--- src/rtl/multi_frequency_counter_pkg.sv ---
// Purpose: shared register map, bit positions, FSM states and helpers for the frequency meter.
// Latency: none (declarations only).
// Backpressure: not applicable.
package multi_frequency_counter_pkg;

    // Register word offsets on the control bus
    localparam logic [11:0] ADDR_CTRL   = 12'h000;
    localparam logic [11:0] ADDR_STATUS = 12'h004;
    localparam logic [11:0] ADDR_GATE   = 12'h008;
    localparam logic [11:0] ADDR_INFO   = 12'h00C;
    localparam logic [11:0] ADDR_SEQ    = 12'h010;
    localparam logic [11:0] ADDR_OVF    = 12'h014;
    localparam logic [11:0] RESULT_BASE = 12'h100;

    // CTRL bits: enable/mode are stored, start/clear are one-shot pulses
    localparam int CTRL_ENABLE = 0;
    localparam int CTRL_MODE   = 1;
    localparam int CTRL_START  = 2;
    localparam int CTRL_CLEAR  = 3;

    // STATUS bits
    localparam int STATUS_BUSY    = 0;
    localparam int STATUS_DONE    = 1;
    localparam int STATUS_OVF_LSB = 16;

    // Gate FSM states
    localparam logic [0:0] ST_IDLE = 1'b0;
    localparam logic [0:0] ST_GATE = 1'b1;

    // Every access completes with OKAY
    localparam logic [1:0] RESP_OKAY = 2'b00;

    // Merge a write into an existing register honouring byte enables
    function automatic logic [31:0] apply_wstrb(input logic [31:0] old_val,
                                                input logic [31:0] new_val,
                                                input logic [3:0]  strb);
        logic [31:0] res;
        res = old_val;
        for (int b = 0; b < 4; b++) begin
            if (strb[b]) begin
                res[8*b +: 8] = new_val[8*b +: 8];
            end
        end
        return res;
    endfunction

endpackage

--- src/rtl/multi_frequency_counter_if.sv ---
// Purpose: AXI4-Lite control bus bundle between software master and the meter slave.
// Latency: none (wires only).
// Backpressure: carried by the valid/ready pairs of each channel.
interface multi_frequency_counter_if;
    logic        arvalid;
    logic        arready;
    logic [11:0] araddr;
    logic        rvalid;
    logic        rready;
    logic [31:0] rdata;
    logic [1:0]  rresp;
    logic        awvalid;
    logic        awready;
    logic [11:0] awaddr;
    logic        wvalid;
    logic        wready;
    logic [31:0] wdata;
    logic [3:0]  wstrb;
    logic        bvalid;
    logic        bready;
    logic [1:0]  bresp;

    modport master (
        output arvalid, araddr, rready, awvalid, awaddr, wvalid, wdata, wstrb, bready,
        input  arready, rvalid, rdata, rresp, awready, wready, bvalid, bresp
    );

    modport slave (
        input  arvalid, araddr, rready, awvalid, awaddr, wvalid, wdata, wstrb, bready,
        output arready, rvalid, rdata, rresp, awready, wready, bvalid, bresp
    );
endinterface

--- src/rtl/freq_counter_channel.sv ---
// Purpose: one sensor channel: synchroniser, rising-edge detect, saturating counter, sticky overflow.
// Latency: edge pulse SYNC_STAGES+1 cycles after the input transition; cnt_next_o is combinational.
// Backpressure: none; every synchronised edge is consumed the cycle it appears.
module freq_counter_channel #(
    parameter int CNT_WIDTH   = 32,
    parameter int SYNC_STAGES = 2
) (
    input  logic                 clk_i,
    input  logic                 rst_i,
    input  logic                 sen_i,
    input  logic                 gate_i,
    input  logic                 zero_i,
    input  logic                 clr_ovf_i,
    output logic [CNT_WIDTH-1:0] cnt_next_o,
    output logic                 ovf_o
);

    logic [SYNC_STAGES-1:0] sync_q;
    logic                   last_q;
    logic                   edge_q;
    logic [CNT_WIDTH-1:0]   cnt_q;
    logic [CNT_WIDTH-1:0]   cnt_d;
    logic                   ovf_q;
    logic                   ovf_d;
    logic                   sat;
    logic                   hit;

    // Bring the asynchronous sensor into the clock domain
    always_ff @(posedge clk_i) begin
        if (rst_i) begin
            sync_q <= '0;
        end else begin
            sync_q <= {sync_q[SYNC_STAGES-2:0], sen_i};
        end
    end

    // Registered rising-edge pulse on the synchronised signal
    always_ff @(posedge clk_i) begin
        if (rst_i) begin
            last_q <= 1'b0;
            edge_q <= 1'b0;
        end else begin
            last_q <= sync_q[SYNC_STAGES-1];
            edge_q <= sync_q[SYNC_STAGES-1] & ~last_q;
        end
    end

    assign sat = &cnt_q;
    assign hit = gate_i && edge_q;

    // The value including this cycle's edge, so a terminal-cycle edge lands in the result
    assign cnt_next_o = (hit && !sat) ? cnt_q + CNT_WIDTH'(1) : cnt_q;

    // Counter next state and sticky overflow; a new overflow beats a clear
    always_comb begin
        cnt_d = zero_i ? '0 : cnt_next_o;
        ovf_d = ovf_q;
        if (clr_ovf_i) begin
            ovf_d = 1'b0;
        end
        if (hit && sat) begin
            ovf_d = 1'b1;
        end
    end

    // Counter and overflow state
    always_ff @(posedge clk_i) begin
        if (rst_i) begin
            cnt_q <= '0;
            ovf_q <= 1'b0;
        end else begin
            cnt_q <= cnt_d;
            ovf_q <= ovf_d;
        end
    end

    assign ovf_o = ovf_q;

endmodule

--- src/rtl/multi_frequency_counter.sv ---
// Purpose: multi-channel frequency meter with AXI4-Lite register access and gate-window FSM.
// Latency: read data one cycle after AR accept; write response one cycle after AW/W accept.
// Backpressure: one outstanding read and one outstanding write; arready/awready drop until R/B drain.
module multi_frequency_counter
    import multi_frequency_counter_pkg::*;
#(
    parameter int ACLK_FREQUENCY = 200000000,
    parameter int NUM_CHANNELS   = 4,
    parameter int CNT_WIDTH      = 32,
    parameter int SYNC_STAGES    = 2
) (
    input  logic                    aclk,
    input  logic                    areset,
    input  logic [NUM_CHANNELS-1:0] sen_in,
    output logic                    irq,
    multi_frequency_counter_if.slave ctrl
);

    logic                 enable_q;
    logic                 mode_q;
    logic                 start_q;
    logic                 clear_q;
    logic [31:0]          gate_cycles_q;
    logic [0:0]           state_q;
    logic [0:0]           state_d;
    logic [31:0]          timer_q;
    logic [31:0]          timer_d;
    logic [31:0]          seq_q;
    logic [31:0]          seq_d;
    logic                 done_q;
    logic                 done_d;
    logic                 latch;
    logic                 zero_cnt;
    logic                 counting;
    logic [31:0]          result_q [NUM_CHANNELS];
    logic [CNT_WIDTH-1:0] cnt_next [NUM_CHANNELS];
    logic [NUM_CHANNELS-1:0] ovf_w;
    logic [31:0]          ovf_ext;
    logic [31:0]          status_w;
    logic [31:0]          rd_val;
    logic                 rvalid_q;
    logic [31:0]          rdata_q;
    logic                 bvalid_q;
    logic                 rd_fire;
    logic                 wr_fire;
    logic                 wr_ctrl;
    logic                 wr_gate;
    logic [31:0]          gate_merged;
    logic [31:0]          gate_wr_val;

    // ---------------- channels ----------------
    assign counting = (state_q == ST_GATE);

    for (genvar g = 0; g < NUM_CHANNELS; g++) begin : g_ch
        freq_counter_channel #(
            .CNT_WIDTH  (CNT_WIDTH),
            .SYNC_STAGES(SYNC_STAGES)
        ) u_ch (
            .clk_i     (aclk),
            .rst_i     (areset),
            .sen_i     (sen_in[g]),
            .gate_i    (counting),
            .zero_i    (zero_cnt),
            .clr_ovf_i (clear_q),
            .cnt_next_o(cnt_next[g]),
            .ovf_o     (ovf_w[g])
        );
    end

    assign ovf_ext = 32'(ovf_w);
    assign irq     = done_q;

    // ---------------- write side ----------------
    assign wr_fire      = ctrl.awvalid && ctrl.wvalid && !bvalid_q;
    assign ctrl.awready = wr_fire;
    assign ctrl.wready  = wr_fire;
    assign ctrl.bvalid  = bvalid_q;
    assign ctrl.bresp   = RESP_OKAY;
    assign wr_ctrl      = wr_fire && (ctrl.awaddr == ADDR_CTRL);
    assign wr_gate      = wr_fire && (ctrl.awaddr == ADDR_GATE);
    assign gate_merged  = apply_wstrb(gate_cycles_q, ctrl.wdata, ctrl.wstrb);
    // A zero-length window would never terminate, so it is stored as one cycle
    assign gate_wr_val  = (gate_merged == 32'd0) ? 32'd1 : gate_merged;

    // Control registers; start/clear are delayed a cycle so they see the updated enable/mode
    always_ff @(posedge aclk) begin
        if (areset) begin
            enable_q      <= 1'b0;
            mode_q        <= 1'b0;
            start_q       <= 1'b0;
            clear_q       <= 1'b0;
            gate_cycles_q <= 32'(ACLK_FREQUENCY);
        end else begin
            start_q <= wr_ctrl && ctrl.wstrb[0] && ctrl.wdata[CTRL_START];
            clear_q <= wr_ctrl && ctrl.wstrb[0] && ctrl.wdata[CTRL_CLEAR];
            if (wr_ctrl && ctrl.wstrb[0]) begin
                enable_q <= ctrl.wdata[CTRL_ENABLE];
                mode_q   <= ctrl.wdata[CTRL_MODE];
            end
            if (wr_gate) begin
                gate_cycles_q <= gate_wr_val;
            end
        end
    end

    // Write response holds until the master takes it
    always_ff @(posedge aclk) begin
        if (areset) begin
            bvalid_q <= 1'b0;
        end else if (wr_fire) begin
            bvalid_q <= 1'b1;
        end else if (ctrl.bready) begin
            bvalid_q <= 1'b0;
        end
    end

    // ---------------- read side ----------------
    assign rd_fire      = ctrl.arvalid && !rvalid_q;
    assign ctrl.arready = !rvalid_q;
    assign ctrl.rvalid  = rvalid_q;
    assign ctrl.rdata   = rdata_q;
    assign ctrl.rresp   = RESP_OKAY;

    // STATUS word assembly
    always_comb begin
        status_w                      = '0;
        status_w[STATUS_BUSY]         = counting;
        status_w[STATUS_DONE]         = done_q;
        status_w[31:STATUS_OVF_LSB]   = ovf_ext[15:0];
    end

    // Read address decode; anything unmapped returns zero
    always_comb begin
        rd_val = '0;
        case (ctrl.araddr)
            ADDR_CTRL: begin
                rd_val[CTRL_ENABLE] = enable_q;
                rd_val[CTRL_MODE]   = mode_q;
            end
            ADDR_STATUS: rd_val = status_w;
            ADDR_GATE:   rd_val = gate_cycles_q;
            ADDR_INFO:   rd_val = {16'h0000, 8'(CNT_WIDTH), 8'(NUM_CHANNELS)};
            ADDR_SEQ:    rd_val = seq_q;
            ADDR_OVF:    rd_val = ovf_ext;
            default: begin
                if (ctrl.araddr[11:7] == RESULT_BASE[11:7] && ctrl.araddr[1:0] == 2'b00) begin
                    for (int i = 0; i < NUM_CHANNELS; i++) begin
                        if (ctrl.araddr[6:2] == 5'(i)) begin
                            rd_val = result_q[i];
                        end
                    end
                end
            end
        endcase
    end

    // Read data register, stable until rready
    always_ff @(posedge aclk) begin
        if (areset) begin
            rvalid_q <= 1'b0;
            rdata_q  <= '0;
        end else if (rd_fire) begin
            rvalid_q <= 1'b1;
            rdata_q  <= rd_val;
        end else if (rvalid_q && ctrl.rready) begin
            rvalid_q <= 1'b0;
        end
    end

    // ---------------- gate FSM ----------------
    // Window sequencing: start, countdown, terminal latch/reload, abort on enable loss
    always_comb begin
        state_d  = state_q;
        timer_d  = timer_q;
        seq_d    = seq_q;
        done_d   = done_q;
        latch    = 1'b0;
        zero_cnt = 1'b0;
        if (clear_q) begin
            done_d = 1'b0;
        end
        case (state_q)
            ST_IDLE: begin
                if (enable_q && (!mode_q || start_q)) begin
                    state_d  = ST_GATE;
                    timer_d  = gate_cycles_q - 32'd1;
                    zero_cnt = 1'b1;
                end
            end
            ST_GATE: begin
                if (!enable_q) begin
                    state_d = ST_IDLE;
                end else if (timer_q == 32'd0) begin
                    latch    = 1'b1;
                    seq_d    = seq_q + 32'd1;
                    done_d   = 1'b1;
                    timer_d  = gate_cycles_q - 32'd1;
                    zero_cnt = 1'b1;
                    if (mode_q) begin
                        state_d = ST_IDLE;
                    end
                end else begin
                    timer_d = timer_q - 32'd1;
                end
            end
            default: state_d = ST_IDLE;
        endcase
    end

    // FSM, timer, sequence and done state
    always_ff @(posedge aclk) begin
        if (areset) begin
            state_q <= ST_IDLE;
            timer_q <= '0;
            seq_q   <= '0;
            done_q  <= 1'b0;
        end else begin
            state_q <= state_d;
            timer_q <= timer_d;
            seq_q   <= seq_d;
            done_q  <= done_d;
        end
    end

    // Result registers capture the running counts on the terminal cycle
    always_ff @(posedge aclk) begin
        if (areset) begin
            for (int i = 0; i < NUM_CHANNELS; i++) begin
                result_q[i] <= '0;
            end
        end else if (latch) begin
            for (int i = 0; i < NUM_CHANNELS; i++) begin
                result_q[i] <= 32'(cnt_next[i]);
            end
        end
    end

endmodule

--- src/flat_wrapper.sv ---
// flat-port wrapper written by rule: the top's interface ports become plain ports
module multi_frequency_counter_flat import multi_frequency_counter_pkg::*;
#(
    parameter int ACLK_FREQUENCY = 200000000,
    parameter int NUM_CHANNELS   = 4,
    parameter int CNT_WIDTH      = 32,
    parameter int SYNC_STAGES    = 2
)
  (aclk, areset, sen_in, irq, ctrl_arvalid, ctrl_araddr, ctrl_rready, ctrl_awvalid, ctrl_awaddr, ctrl_wvalid, ctrl_wdata, ctrl_wstrb, ctrl_bready, ctrl_arready, ctrl_rvalid, ctrl_rdata, ctrl_rresp, ctrl_awready, ctrl_wready, ctrl_bvalid, ctrl_bresp);
  multi_frequency_counter_if ctrl_i ();
  input  logic aclk;
  input  logic areset;
  input  logic [NUM_CHANNELS-1:0] sen_in;
  output logic irq;
  input wire logic [$bits(ctrl_i.arvalid)-1:0] ctrl_arvalid;
  input wire logic [$bits(ctrl_i.araddr)-1:0] ctrl_araddr;
  input wire logic [$bits(ctrl_i.rready)-1:0] ctrl_rready;
  input wire logic [$bits(ctrl_i.awvalid)-1:0] ctrl_awvalid;
  input wire logic [$bits(ctrl_i.awaddr)-1:0] ctrl_awaddr;
  input wire logic [$bits(ctrl_i.wvalid)-1:0] ctrl_wvalid;
  input wire logic [$bits(ctrl_i.wdata)-1:0] ctrl_wdata;
  input wire logic [$bits(ctrl_i.wstrb)-1:0] ctrl_wstrb;
  input wire logic [$bits(ctrl_i.bready)-1:0] ctrl_bready;
  output wire logic [$bits(ctrl_i.arready)-1:0] ctrl_arready;
  output wire logic [$bits(ctrl_i.rvalid)-1:0] ctrl_rvalid;
  output wire logic [$bits(ctrl_i.rdata)-1:0] ctrl_rdata;
  output wire logic [$bits(ctrl_i.rresp)-1:0] ctrl_rresp;
  output wire logic [$bits(ctrl_i.awready)-1:0] ctrl_awready;
  output wire logic [$bits(ctrl_i.wready)-1:0] ctrl_wready;
  output wire logic [$bits(ctrl_i.bvalid)-1:0] ctrl_bvalid;
  output wire logic [$bits(ctrl_i.bresp)-1:0] ctrl_bresp;
  assign ctrl_i.arvalid = ctrl_arvalid;
  assign ctrl_i.araddr = ctrl_araddr;
  assign ctrl_i.rready = ctrl_rready;
  assign ctrl_i.awvalid = ctrl_awvalid;
  assign ctrl_i.awaddr = ctrl_awaddr;
  assign ctrl_i.wvalid = ctrl_wvalid;
  assign ctrl_i.wdata = ctrl_wdata;
  assign ctrl_i.wstrb = ctrl_wstrb;
  assign ctrl_i.bready = ctrl_bready;
  assign ctrl_arready = ctrl_i.arready;
  assign ctrl_rvalid = ctrl_i.rvalid;
  assign ctrl_rdata = ctrl_i.rdata;
  assign ctrl_rresp = ctrl_i.rresp;
  assign ctrl_awready = ctrl_i.awready;
  assign ctrl_wready = ctrl_i.wready;
  assign ctrl_bvalid = ctrl_i.bvalid;
  assign ctrl_bresp = ctrl_i.bresp;
  multi_frequency_counter #(.ACLK_FREQUENCY(ACLK_FREQUENCY), .NUM_CHANNELS(NUM_CHANNELS), .CNT_WIDTH(CNT_WIDTH), .SYNC_STAGES(SYNC_STAGES)) u_core (.aclk(aclk), .areset(areset), .sen_in(sen_in), .irq(irq), .ctrl(ctrl_i));
endmodule
--- config.mk ---
export PLATFORM = ihp-sg13g2
export DESIGN_NAME = multi_frequency_counter_flat
export DESIGN_NICKNAME = d
export VERILOG_FILES = /design/src/rtl/multi_frequency_counter_pkg.sv /design/src/rtl/multi_frequency_counter_if.sv /design/src/rtl/freq_counter_channel.sv /design/src/rtl/multi_frequency_counter.sv /design/src/flat_wrapper.sv
export SDC_FILE = /design/constraint.sdc
export NUM_CORES = 1
export LEC_CHECK = 0
export BUFFER_PORTS_ARGS = -buffer_cell sg13g2_buf_2
export CORE_MARGIN = 35
export CORE_UTILIZATION = 52
export CTS_BUF_LIST = sg13g2_buf_8
export CTS_CLUSTER_SIZE = 6
export DETAILED_ROUTE_END_ITERATION = 16
export PLACE_DENSITY_LB_ADDON = 0.15
export SLEW_MARGIN = 10
export SYNTH_ARGS = -nofsm -noshare
export SYNTH_HDL_FRONTEND = slang
export SYNTH_SLANG_ARGS = --single-unit
--- constraint.sdc ---
create_clock -name aclk -period 2 [get_ports aclk]
set_input_delay 0.4 -clock aclk [delete_from_list [all_inputs] [get_ports aclk]]
set_output_delay 0.4 -clock aclk [all_outputs]
set_load 0.05 [all_outputs]
After elaboration in Yosys (flattened, before gate mapping) --
Memory sizes are Yosys's and may differ from the RTL's. Index checks and enable logic that the tools add are counted.
Cells by class: add/sub/neg operators 7, equality and inequality tests 12, multiplexer cells 51, bitwise operators 13, reduce and logical (&&, ||, !) cells 50
Operator list (count):
- $mux W32 | 17
- $pmux W30 S6 | 1
- $add A32 B1 Y32 const B | 5
- $reduce_and A32 Y1 | 4
- $logic_not A32 Y1 | 2
- $pmux W32 S2 | 1
- $sub A32 B1 Y32 const B | 2
- $eq A12 B4 Y1 const B | 3
- $mux W8 | 4
- $mux W1 | 25
- $eq A12 B5 Y1 const B | 2
- $logic_not A12 Y1 | 2
- $logic_and A1 B1 Y1 | 23
- $eq A5 B2 Y1 const B | 3
- $eq A12 B3 Y1 const B | 1
- $pmux W2 S6 | 1
- $reduce_bool A2 Y1 | 6
- $logic_not A1 Y1 | 7
- $eq A5 B1 Y1 const B | 1
- $logic_not A5 Y1 | 1
- $not A1 Y1 | 5
- $and A1 B1 Y1 | 4
- $ne A2 B1 Y1 const B | 2
- $or A1 B1 Y1 | 4
- 6 further kinds | 7
Storage, ports and cells: register bits 284, bits in writable memories 128, output and inout port bits 42, logic and storage cells 166, memories kept 1
Memories:
- u_core.result_q | words 4, bits a word 32, read ports 4, clocked after memory_dff 0, wr ports 4, line multi_frequency_counter.sv:35 | logic [31:0] result_q [NUM_CHANNELS];

Logic depth before layout (Yosys ltp) --
Gate-level depths: netlist of run 1.
word-level depth 8, gate-level depth with buffers 14, gate-level depth less buffers 6

Hierarchy --
From an unflattened synthesis of run 1, not the netlist that was laid out.
Second synthesis, totals: cell total of the unflattened synthesis 2459, area total of the unflattened synthesis 41447.4 um^2
Modules (own cells, without submodules):
- multi_frequency_counter | instances 1, cells each 1523, area an instance 26526.1 um^2, seq. area each 12933.0 um^2
- freq_counter_channel | instances 4, cells each 234, area an instance 3730.3 um^2, seq. area each 1812.6 um^2

Least setup slack after synthesis of run 1 --
Ideal clock, no wire load.
path type register -> register, start register u_core.timer_q[13], end register u_core.g_ch[3].u_ch.cnt_q[5], data arrival time 1.493 ns, slack 0.386 ns, stages on the path, launching flop included 14, clock period less this slack 1.614 ns, path through dfrbpq_1 > buf_16 > nor4_2 > and4_1 > buf_8 > nand3_1 > buf_4 > o21ai_1 > buf_4 > or2_2 > buf_16 > buf_16 > buf_16 > nor2_2
Between the ends: word-level cells in the longest chain between the ends 5
Ends and longest elaborated chain:
- start, declared | line multi_frequency_counter.sv:26 | logic [31:0] timer_q;
- start signal, assigned | line multi_frequency_counter.sv:219 | timer_q <= timer_d;
- $logic_not A32 Y1 | line multi_frequency_counter.sv:193 | end else if (timer_q == 32'd0) begin
- $mux W1 | line multi_frequency_counter.sv:193
- $mux W1 | line multi_frequency_counter.sv:191 | if (!enable_q) begin
- $pmux W1 S2 | line multi_frequency_counter.sv:182 | case (state_q)
- $reduce_or A2 Y1 (no source line)
- end signal, assigned | line freq_counter_channel.sv:72 | cnt_q <= cnt_d;
- end, declared | line freq_counter_channel.sv:21 | logic [CNT_WIDTH-1:0] cnt_q;
No other way between the ends. A chain may end at the register's enable or synchronous reset.

==> results of run 1 <==
==> state kept, by name, indices dropped and copies added, names as in the netlist, 4 cells and up <==
signal and cells:
u_core.g_ch.u_ch.sync_q 8, u_core.gate_cycles_q 32, u_core.result_q 128, u_core.timer_q 32, u_core.g_ch.u_ch.cnt_q 128, u_core.seq_q 32
u_core.g_ch.u_ch.ovf_o 4, u_core.g_ch.u_ch.last_q 4, u_core.g_ch.u_ch.edge_q 4, u_core.ctrl.rdata 32
==> stage by stage <==
stage | setup TNS, ps | power (uW) | std cells | setup slack [ps]
detailed placement | -81.9 | 11900 | 2934 | -31.1
global placement | -23.5 | 11900 | 2934 | -10.4
global route | -1.87 | 18100 | 3041 | -1.87
finish | 0 | 17700 | 3041 | 122
floorplan | 0 | 11700 | 2904 | 386
CTS | 0 | 17700 | 3033 | 29.3
==> what timing repair did <==
| action | 4_1_cts | 5_1_grt |
|---|---|---|
| pin swaps | 2 | 4 |
| setup buffers | 1 | 8 |
| cloned | 0 | 0 |
| endpoints found under the setup margin | 1 | 55 |
| resized for setup | 0 | 1 |
==> cell usage after synthesis, types with 4 or more instances <==
library cell,number
sg13g2_mux4_1,34
sg13g2_buf_16,13
sg13g2_o21ai_1,231
sg13g2_nand4_1,69
sg13g2_nor4_1,48
sg13g2_xor2_1,54
sg13g2_nand2_1,105
sg13g2_or2_1,18
sg13g2_a22oi_1,35
sg13g2_nor4_2,22
sg13g2_nor2b_1,48
sg13g2_nor3_1,84
sg13g2_nand2b_1,21
sg13g2_and2_1,73
sg13g2_nor2_2,62
sg13g2_inv_1,52
sg13g2_or3_1,12
sg13g2_buf_1,196
sg13g2_or4_1,22
sg13g2_a221oi_1,19
sg13g2_dfrbpq_1,412
sg13g2_buf_4,35
sg13g2_mux2_1,44
sg13g2_and3_1,41
sg13g2_nand3b_1,15
sg13g2_xnor2_1,56
sg13g2_nor2_1,165
sg13g2_nand3_1,104
sg13g2_buf_2,70
sg13g2_and4_1,28
sg13g2_buf_8,36
sg13g2_a21oi_1,226
sg13g2_nand2_2,4
sg13g2_nor3_2,11
sg13g2_a21o_1,18
==> final timing paths <==
path / from / end / slack [ps]
worst max-delay path: u_core.timer_q[18]$_SDFFE_PP0P_ / u_core.result_q[1][25]$_SDFFCE_PN0P_ / 120
worst min-delay path: sen_in[3] / u_core.g_ch[3].u_ch.sync_q[0]$_SDFF_PP0_ / 190
worst max register to register: u_core.timer_q[18]$_SDFFE_PP0P_ / u_core.result_q[1][25]$_SDFFCE_PN0P_ / 120
worst min register to register: u_core.g_ch[1].u_ch.last_q$_SDFF_PP0_ / u_core.g_ch[1].u_ch.edge_q$_SDFF_PP0_ / 230
==> power breakdown <==
group | switching, uW | internal (uW) | total (uW)
clock | 2330 | 3550 | 5880
combinational | 417 | 209 | 627
sequential | 26.4 | 11200 | 11200
total | 2780 | 14900 | 17700
==> critical path: stages, from the launching register on <==
cell	delay, ps
sg13g2_dfrbpq_1	210
sg13g2_nor4_2	260
sg13g2_nand4_1	150
sg13g2_buf_2	120
sg13g2_nor3_2	160
sg13g2_buf_4	160
sg13g2_nand3_1	120
sg13g2_buf_4	160
sg13g2_buf_1	170
sg13g2_nor3_1	170
sg13g2_nor3_1	60
==> cell usage in the layout, fill, tap and decap left out, drive strengths merged, types with 70 or more instances in the layout <==
cell type and instances:
nor2 227, o21ai 231, tiehi 412, buf 486, nand3 104, nand2 109, a21oi 227, nor4 70
nor3 95, and2 73, dfrbpq 412
==> routing by layer <==
metal   vias up  global-route usage, %  wire, um
Metal1     9703                      -         -
Metal2     8865                   22.1     47100
Metal3      675                   15.9     43500
Metal4       30                  0.631      4480
Metal5        -                      0       207
==> logic make-up after synthesis <==
| group | synth area share [%] |
|---|---|
| AOI/OAI and AO/OA | 11.8 |
| xor gates and xnor gates | 3.75 |
| buffers and inverters | 10.1 |
| DFF | 47.3 |
| muxes | 4.91 |
| other | 0.0340 |
| and+or+nand+nor | 22.1 |
==> final cells by class <==
cell class | count | area, sq um
inverter | 53 | 294
multi-input combinational | 1673 | 18100
tie | 416 | 3020
timing repair buffer | 389 | 3370
clock inverter | 1 | 7.26
sequential | 412 | 20200
fill | 4309 | 33800
clock buffer | 97 | 2290
==> results_dict.tcl, run 1 <==
set metrics [dict create \
    pin_count 113 \
    tritoncts "built" \
    post-route-period-util_pct 93.9 \
    worst-endpoint-required_ps 2230 \
    fp.dieH_um 356 \
    post_synth_instance_area_sq_mm 0.0426 \
    ys.warnings.count 1 \
    cts_num_sinks 412 \
    cts_root_buffer "sg13g2_buf_8" \
    area.growth.synth_to_final_pct 10.9 \
    nNetsFinal 3102 \
    netlist_instances 2490 \
    first_pass_grt_wire_length_mm 140 \
    vias_per_cell 6.34 \
    cellPowerDensity_mw_per_mm2 375 \
    grt_max_degree 17 \
    synth.avg_cell_area_sq_um 17.1 \
    path_max_fanout 8 \
    utilization_pct 58.3 \
    fmaxAchievable_mhz 532 \
    cts_hold_buffers 0 \
    clock_latency_ps 370 \
    synth-main-ff-cell "sg13g2_dfrbpq_1" \
    synth_seq_area_share_pct 47.3 \
    drt_first_pass_iters 5 \
    taps 0 \
    remaining_drc_errors 0 \
    hold_slack_ps 194 \
    critical_path.endpoint_type "flip-flop" \
    pins_over_their_fanout_limit 1 \
    worst-endpoint-arrival_ps 2110 \
    worst_pin_slew_ps 431 \
    via_count 19300 \
    insertedDiodeCount 0 \
    synthDistinctLibCells 42 \
    relSlewSlack_pct 82.8 \
    hold_path_depth 2 \
    hold_class "in2reg" \
    finalSetupViolCount 0 \
    num_rows 75 \
    synth-seq-cells 412 \
    synth.top_cells.by_area "sg13g2_dfrbpq_1, sg13g2_o21ai_1, sg13g2_a21oi_1" \
    number_of_global_route_vias_before_repair 19000 \
    gpl.final_weighted_congestion 0.560 \
    globalRouteTotalUtil_pct 9.49 \
    finalCriticalPeriod_ps 1880 \
    cts_inserted_buffers 86 \
    drt-initial-drc-count 1379 \
    coreArea_sq_mm 0.0811 \
    worst_clock_skew_ps 16.0 \
    max_capacitance_violation_total 0 \
    ctsHtreeMaxLevel 4 \
    cts.path.max_buffers 3 \
    yosys.area.top_type_share_pct 47.3 \
    worst_setup_hold_path_clk_slew_ps 30 \
    postLayoutCellArea_sq_mm 0.0473 \
    antenna_found_initial 0 \
    place_area_sq_mm 0.0449 \
    dieArea_sq_mm 0.127 \
    place_hpwl_mm 77.0 \
    wl_per_cell_um 31.4 \
    outcome "finished, violations left" \
    synth_largest_area_cell "sg13g2_dfrbpq_1" \
    floorplan.initialDensity_pct 52.6 \
    overflow 0 \
    critPathLaunchType "flip-flop" \
    worst-r2r-cell-count 10 \
    p_leak_uw 2.34 \
    timing_max_transition_violations_final 0 \
    buffer_ports.inserted 108 \
    routed_wirelength_mm 95.4 \
    ir_drop_mv 5.75 \
    die_width_um 356 \
    setup.worst_path.class "reg2reg" \
    violations "max-fanout violations" \
    drive_above_1_share_pct 12.4 \
    detail-route-antenna-nets 0 \
    hold_viol 0 \
]
(Power assumes the default switching activity.)
==> run 2, diff against run 1 <==
--- a/config.mk
+++ b/config.mk
@@ -15,4 +15,5 @@
 export SLEW_MARGIN = 10
 export SYNTH_ARGS = -nofsm -noshare
 export SYNTH_HDL_FRONTEND = slang
+export SYNTH_HIERARCHICAL = 1
 export SYNTH_SLANG_ARGS = --single-unit
==> results_dict.tcl, run 2 <==
set metrics [dict create \
    outcome "finished, violations left" \
    violations "max-fanout violations" \
    routed_wirelength_mm 93.3 \
    cts_hold_buffers 0 \
    floorplan.initialDensity_pct 53.2 \
    cts_inserted_buffers 86 \
    die_width_um 352 \
    worst_pin_slew_ps 433 \
    p_leak_uw 2.12 \
    biggestRegsByFlops "u_core/g_ch.u_ch/cnt_q x128, u_core/result_q x128" \
    drt_first_pass_iters 5 \
    max_capacitance_violation_total 0 \
    metal3_wirelength_mm 42.9 \
    ys_top_cells_by_count "sg13g2_dfrbpq_1, sg13g2_nand2_1, sg13g2_a21oi_1" \
    taps 0 \
    fmaxAchievable_mhz 533 \
    coreArea_sq_mm 0.0779 \
    worst_setup_hold_path_clk_slew_ps 30 \
    synth_seq_area_share_pct 48.7 \
    remaining_drc_errors 0 \
    number_of_global_route_vias_before_repair 19200 \
    drt-initial-drc-count 1221 \
    synth-seq-cells 412 \
    finalSetupViolCount 0 \
    synth.avg_cell_area_sq_um 16.9 \
    antenna_found_initial 0 \
    globalRouteTotalUtil_pct 9.62 \
    via_count 19700 \
    synth.top_cells.by_area "sg13g2_dfrbpq_1, sg13g2_a21oi_1, sg13g2_nand2_1" \
    post-layout-total-power_uw 17700 \
    gpl.final_weighted_congestion 0.568 \
    hold_class "in2reg" \
    clock_latency_ps 350 \
    detailroute.wirelength.metal4_mm 4.22 \
    synth_largest_area_cell "sg13g2_dfrbpq_1" \
    worst-endpoint-required_ps 2230 \
    hold_viol 0 \
    relSlewSlack_pct 82.7 \
    ir_drop_mv 8.43 \
    cp.depth 12 \
    cell_family_contributing_the_most_delay_on_the_critical_path "simple AND/OR/NAND/NOR gates" \
    place_hpwl_mm 75.8 \
    ctsHtreeMaxLevel 4 \
    critical_path.endpoint_type "flip-flop" \
    pins_over_their_fanout_limit 1 \
    ys.warnings.count 8 \
    timing_max_transition_violations_final 0 \
    cts_num_sinks 412 \
    tritoncts "built" \
    critPathLaunchType "flip-flop" \
    num_rows 73 \
    timing.critical_path.slowest_stage_cell "sg13g2_or4_1" \
    critical_path.cell_chain "or4_1 -> nor4_2 -> buf_1 -> and4_1 -> nor2b_1 -> nor2_2 -> buf_2 -> or2_1 -> buf_8 -> nor2_1 -> nand3_1 -> o21ai_1" \
    first_pass_grt_wire_length_mm 138 \
    timing.critical_path.slowest_cell_delay_ps 270 \
    detail-route-antenna-nets 0 \
    cts.path.max_buffers 3 \
    insertedDiodeCount 0 \
    yosys.area.top_type_share_pct 48.7 \
    path_max_fanout 8 \
    fill_cells 4003 \
    buffer_ports.inserted 108 \
    vias_per_cell 6.27 \
    post_synth_instance_area_sq_mm 0.0414 \
    cp.buffers_inverters 3 \
    pin_count 113 \
    utilization_pct 61.1 \
    most-common-layout-cells "sg13g2_dfrbpq_1, sg13g2_tiehi, sg13g2_nand2_1" \
    synthDistinctLibCells 41 \
    netlist_instances 2459 \
    cts_root_buffer "sg13g2_buf_8" \
    worst_clock_skew_ps 9.26 \
    dieArea_sq_mm 0.124 \
    cellPowerDensity_mw_per_mm2 372 \
    area.growth.synth_to_final_pct 14.8 \
    fp.dieH_um 352 \
    hold_path_depth 2 \
    synth-main-ff-cell "sg13g2_dfrbpq_1" \
    grt_max_degree 17 \
    setup.worst_path.class "reg2reg" \
    overflow 0 \
    worst-endpoint-arrival_ps 2110 \
    synthMostInstantiatedCell "sg13g2_dfrbpq_1" \
    post-route-period-util_pct 93.8 \
    routedLengthmetal2_mm 46.1 \
    wl_per_cell_um 29.7 \
    drive_above_1_share_pct 12.8 \
    nNetsFinal 3200 \
    finalCriticalPeriod_ps 1880 \
    worst-r2r-cell-count 12 \
]
## run 2: cell types whose count changed after synthesis, moves of 17 or more
cell and delta:
sg13g2_a21oi_1 +49, sg13g2_a221oi_1 +23, sg13g2_buf_1 -111, sg13g2_buf_2 -26, sg13g2_buf_8 -29, sg13g2_nand2_1 +237
sg13g2_nand2_2 +96, sg13g2_nand3_1 -28, sg13g2_nor2_2 -60, sg13g2_nor3_1 -21, sg13g2_nor4_1 -18, sg13g2_o21ai_1 -88
sg13g2_or3_1 +28, sg13g2_xor2_1 -17
## run 2: metal layers
metal | GRT usage (%) | up-vias | share of wire (%)
Metal2 | 23.1 | 9086 | 49
Metal4 | 0.211 | 6 | 4.5
Metal3 | 15.8 | 688 | 46
Metal1 | - | 9911 | -
Metal5 | 0 | - | 0.11
## run 2: stage by stage
stage	area (sq um)	setup TNS, ps	std cells	setup slack [ps]	hold slack (ps)
after floorplan	44400	0	2869	291	214
after CTS	47600	0	3137	106	160
after global placement	45300	0	3039	172	218
after global routing	47600	-10.4	3139	-10.4	142
final	47600	0	3139	124	203
after detailed placement	45300	0	3039	130	221
## run 2: report_power, final
part,switching [uW],internal (uW)
Sequential,18.2,11200
Combinational,407,206
Clock,2360,3550
Total,2780,14900
## run 2: path summary, 6_finish.rpt
| path | slack (ps) | to | startpoint |
|---|---|---|---|
| max | 120 | u_core/g_ch[0].u_ch/cnt_q[29]$_SDFF_PP0_ | u_core/timer_q[16]$_SDFFE_PP0P_ |
| min | 200 | u_core/g_ch[2].u_ch/sync_q[0]$_SDFF_PP0_ | sen_in[2] |
| max reg2reg | 120 | u_core/g_ch[0].u_ch/cnt_q[29]$_SDFF_PP0_ | u_core/timer_q[16]$_SDFFE_PP0P_ |
| min reg2reg | 220 | u_core/g_ch[2].u_ch/edge_q$_SDFF_PP0_ | u_core/g_ch[2].u_ch/last_q$_SDFF_PP0_ |
## run 2: layout make-up
class	instances	area (sq um)	share of cell area [%]
Clock inverter	1	7.26	0.0153
Clock buffer	97	2290	4.81
Multi-Input combinational cell	1823	18900	39.6
Sequential cell	412	20200	42.4
Tie cell	416	3020	6.34
Timing Repair Buffer	341	2960	6.22
Inverter	49	267	0.560
## run 2: timing repair
item | in CTS | in global routing
setup buffers | 0 | 2
endpoints found under the setup margin | 0 | 15
resized for setup | 0 | 0
## run 2: cells by family (layout without fill, tap and decap cells)
kind of cell	Yosys count	in the layout	share of synthesized area, %
other	6	416	0.105
multiplexers	61	61	4.21
AO/OA/AOI/OAI	497	497	11.7
flip-flops	412	412	48.7
buffers and inverters	218	488	5.69
AND/OR/NAND/NOR	1180	1180	26.7
XOR/XNOR	85	85	2.98
## run 2: worst reg2reg max path, delay by kind of cell (launching register included)
| kind | cells | stage delay, ps |
|---|---|---|
| simple gates | 8 | 1110 |
| buf+inv | 3 | 420 |
| flops | 1 | 200 |
| compound gates | 1 | 50 |
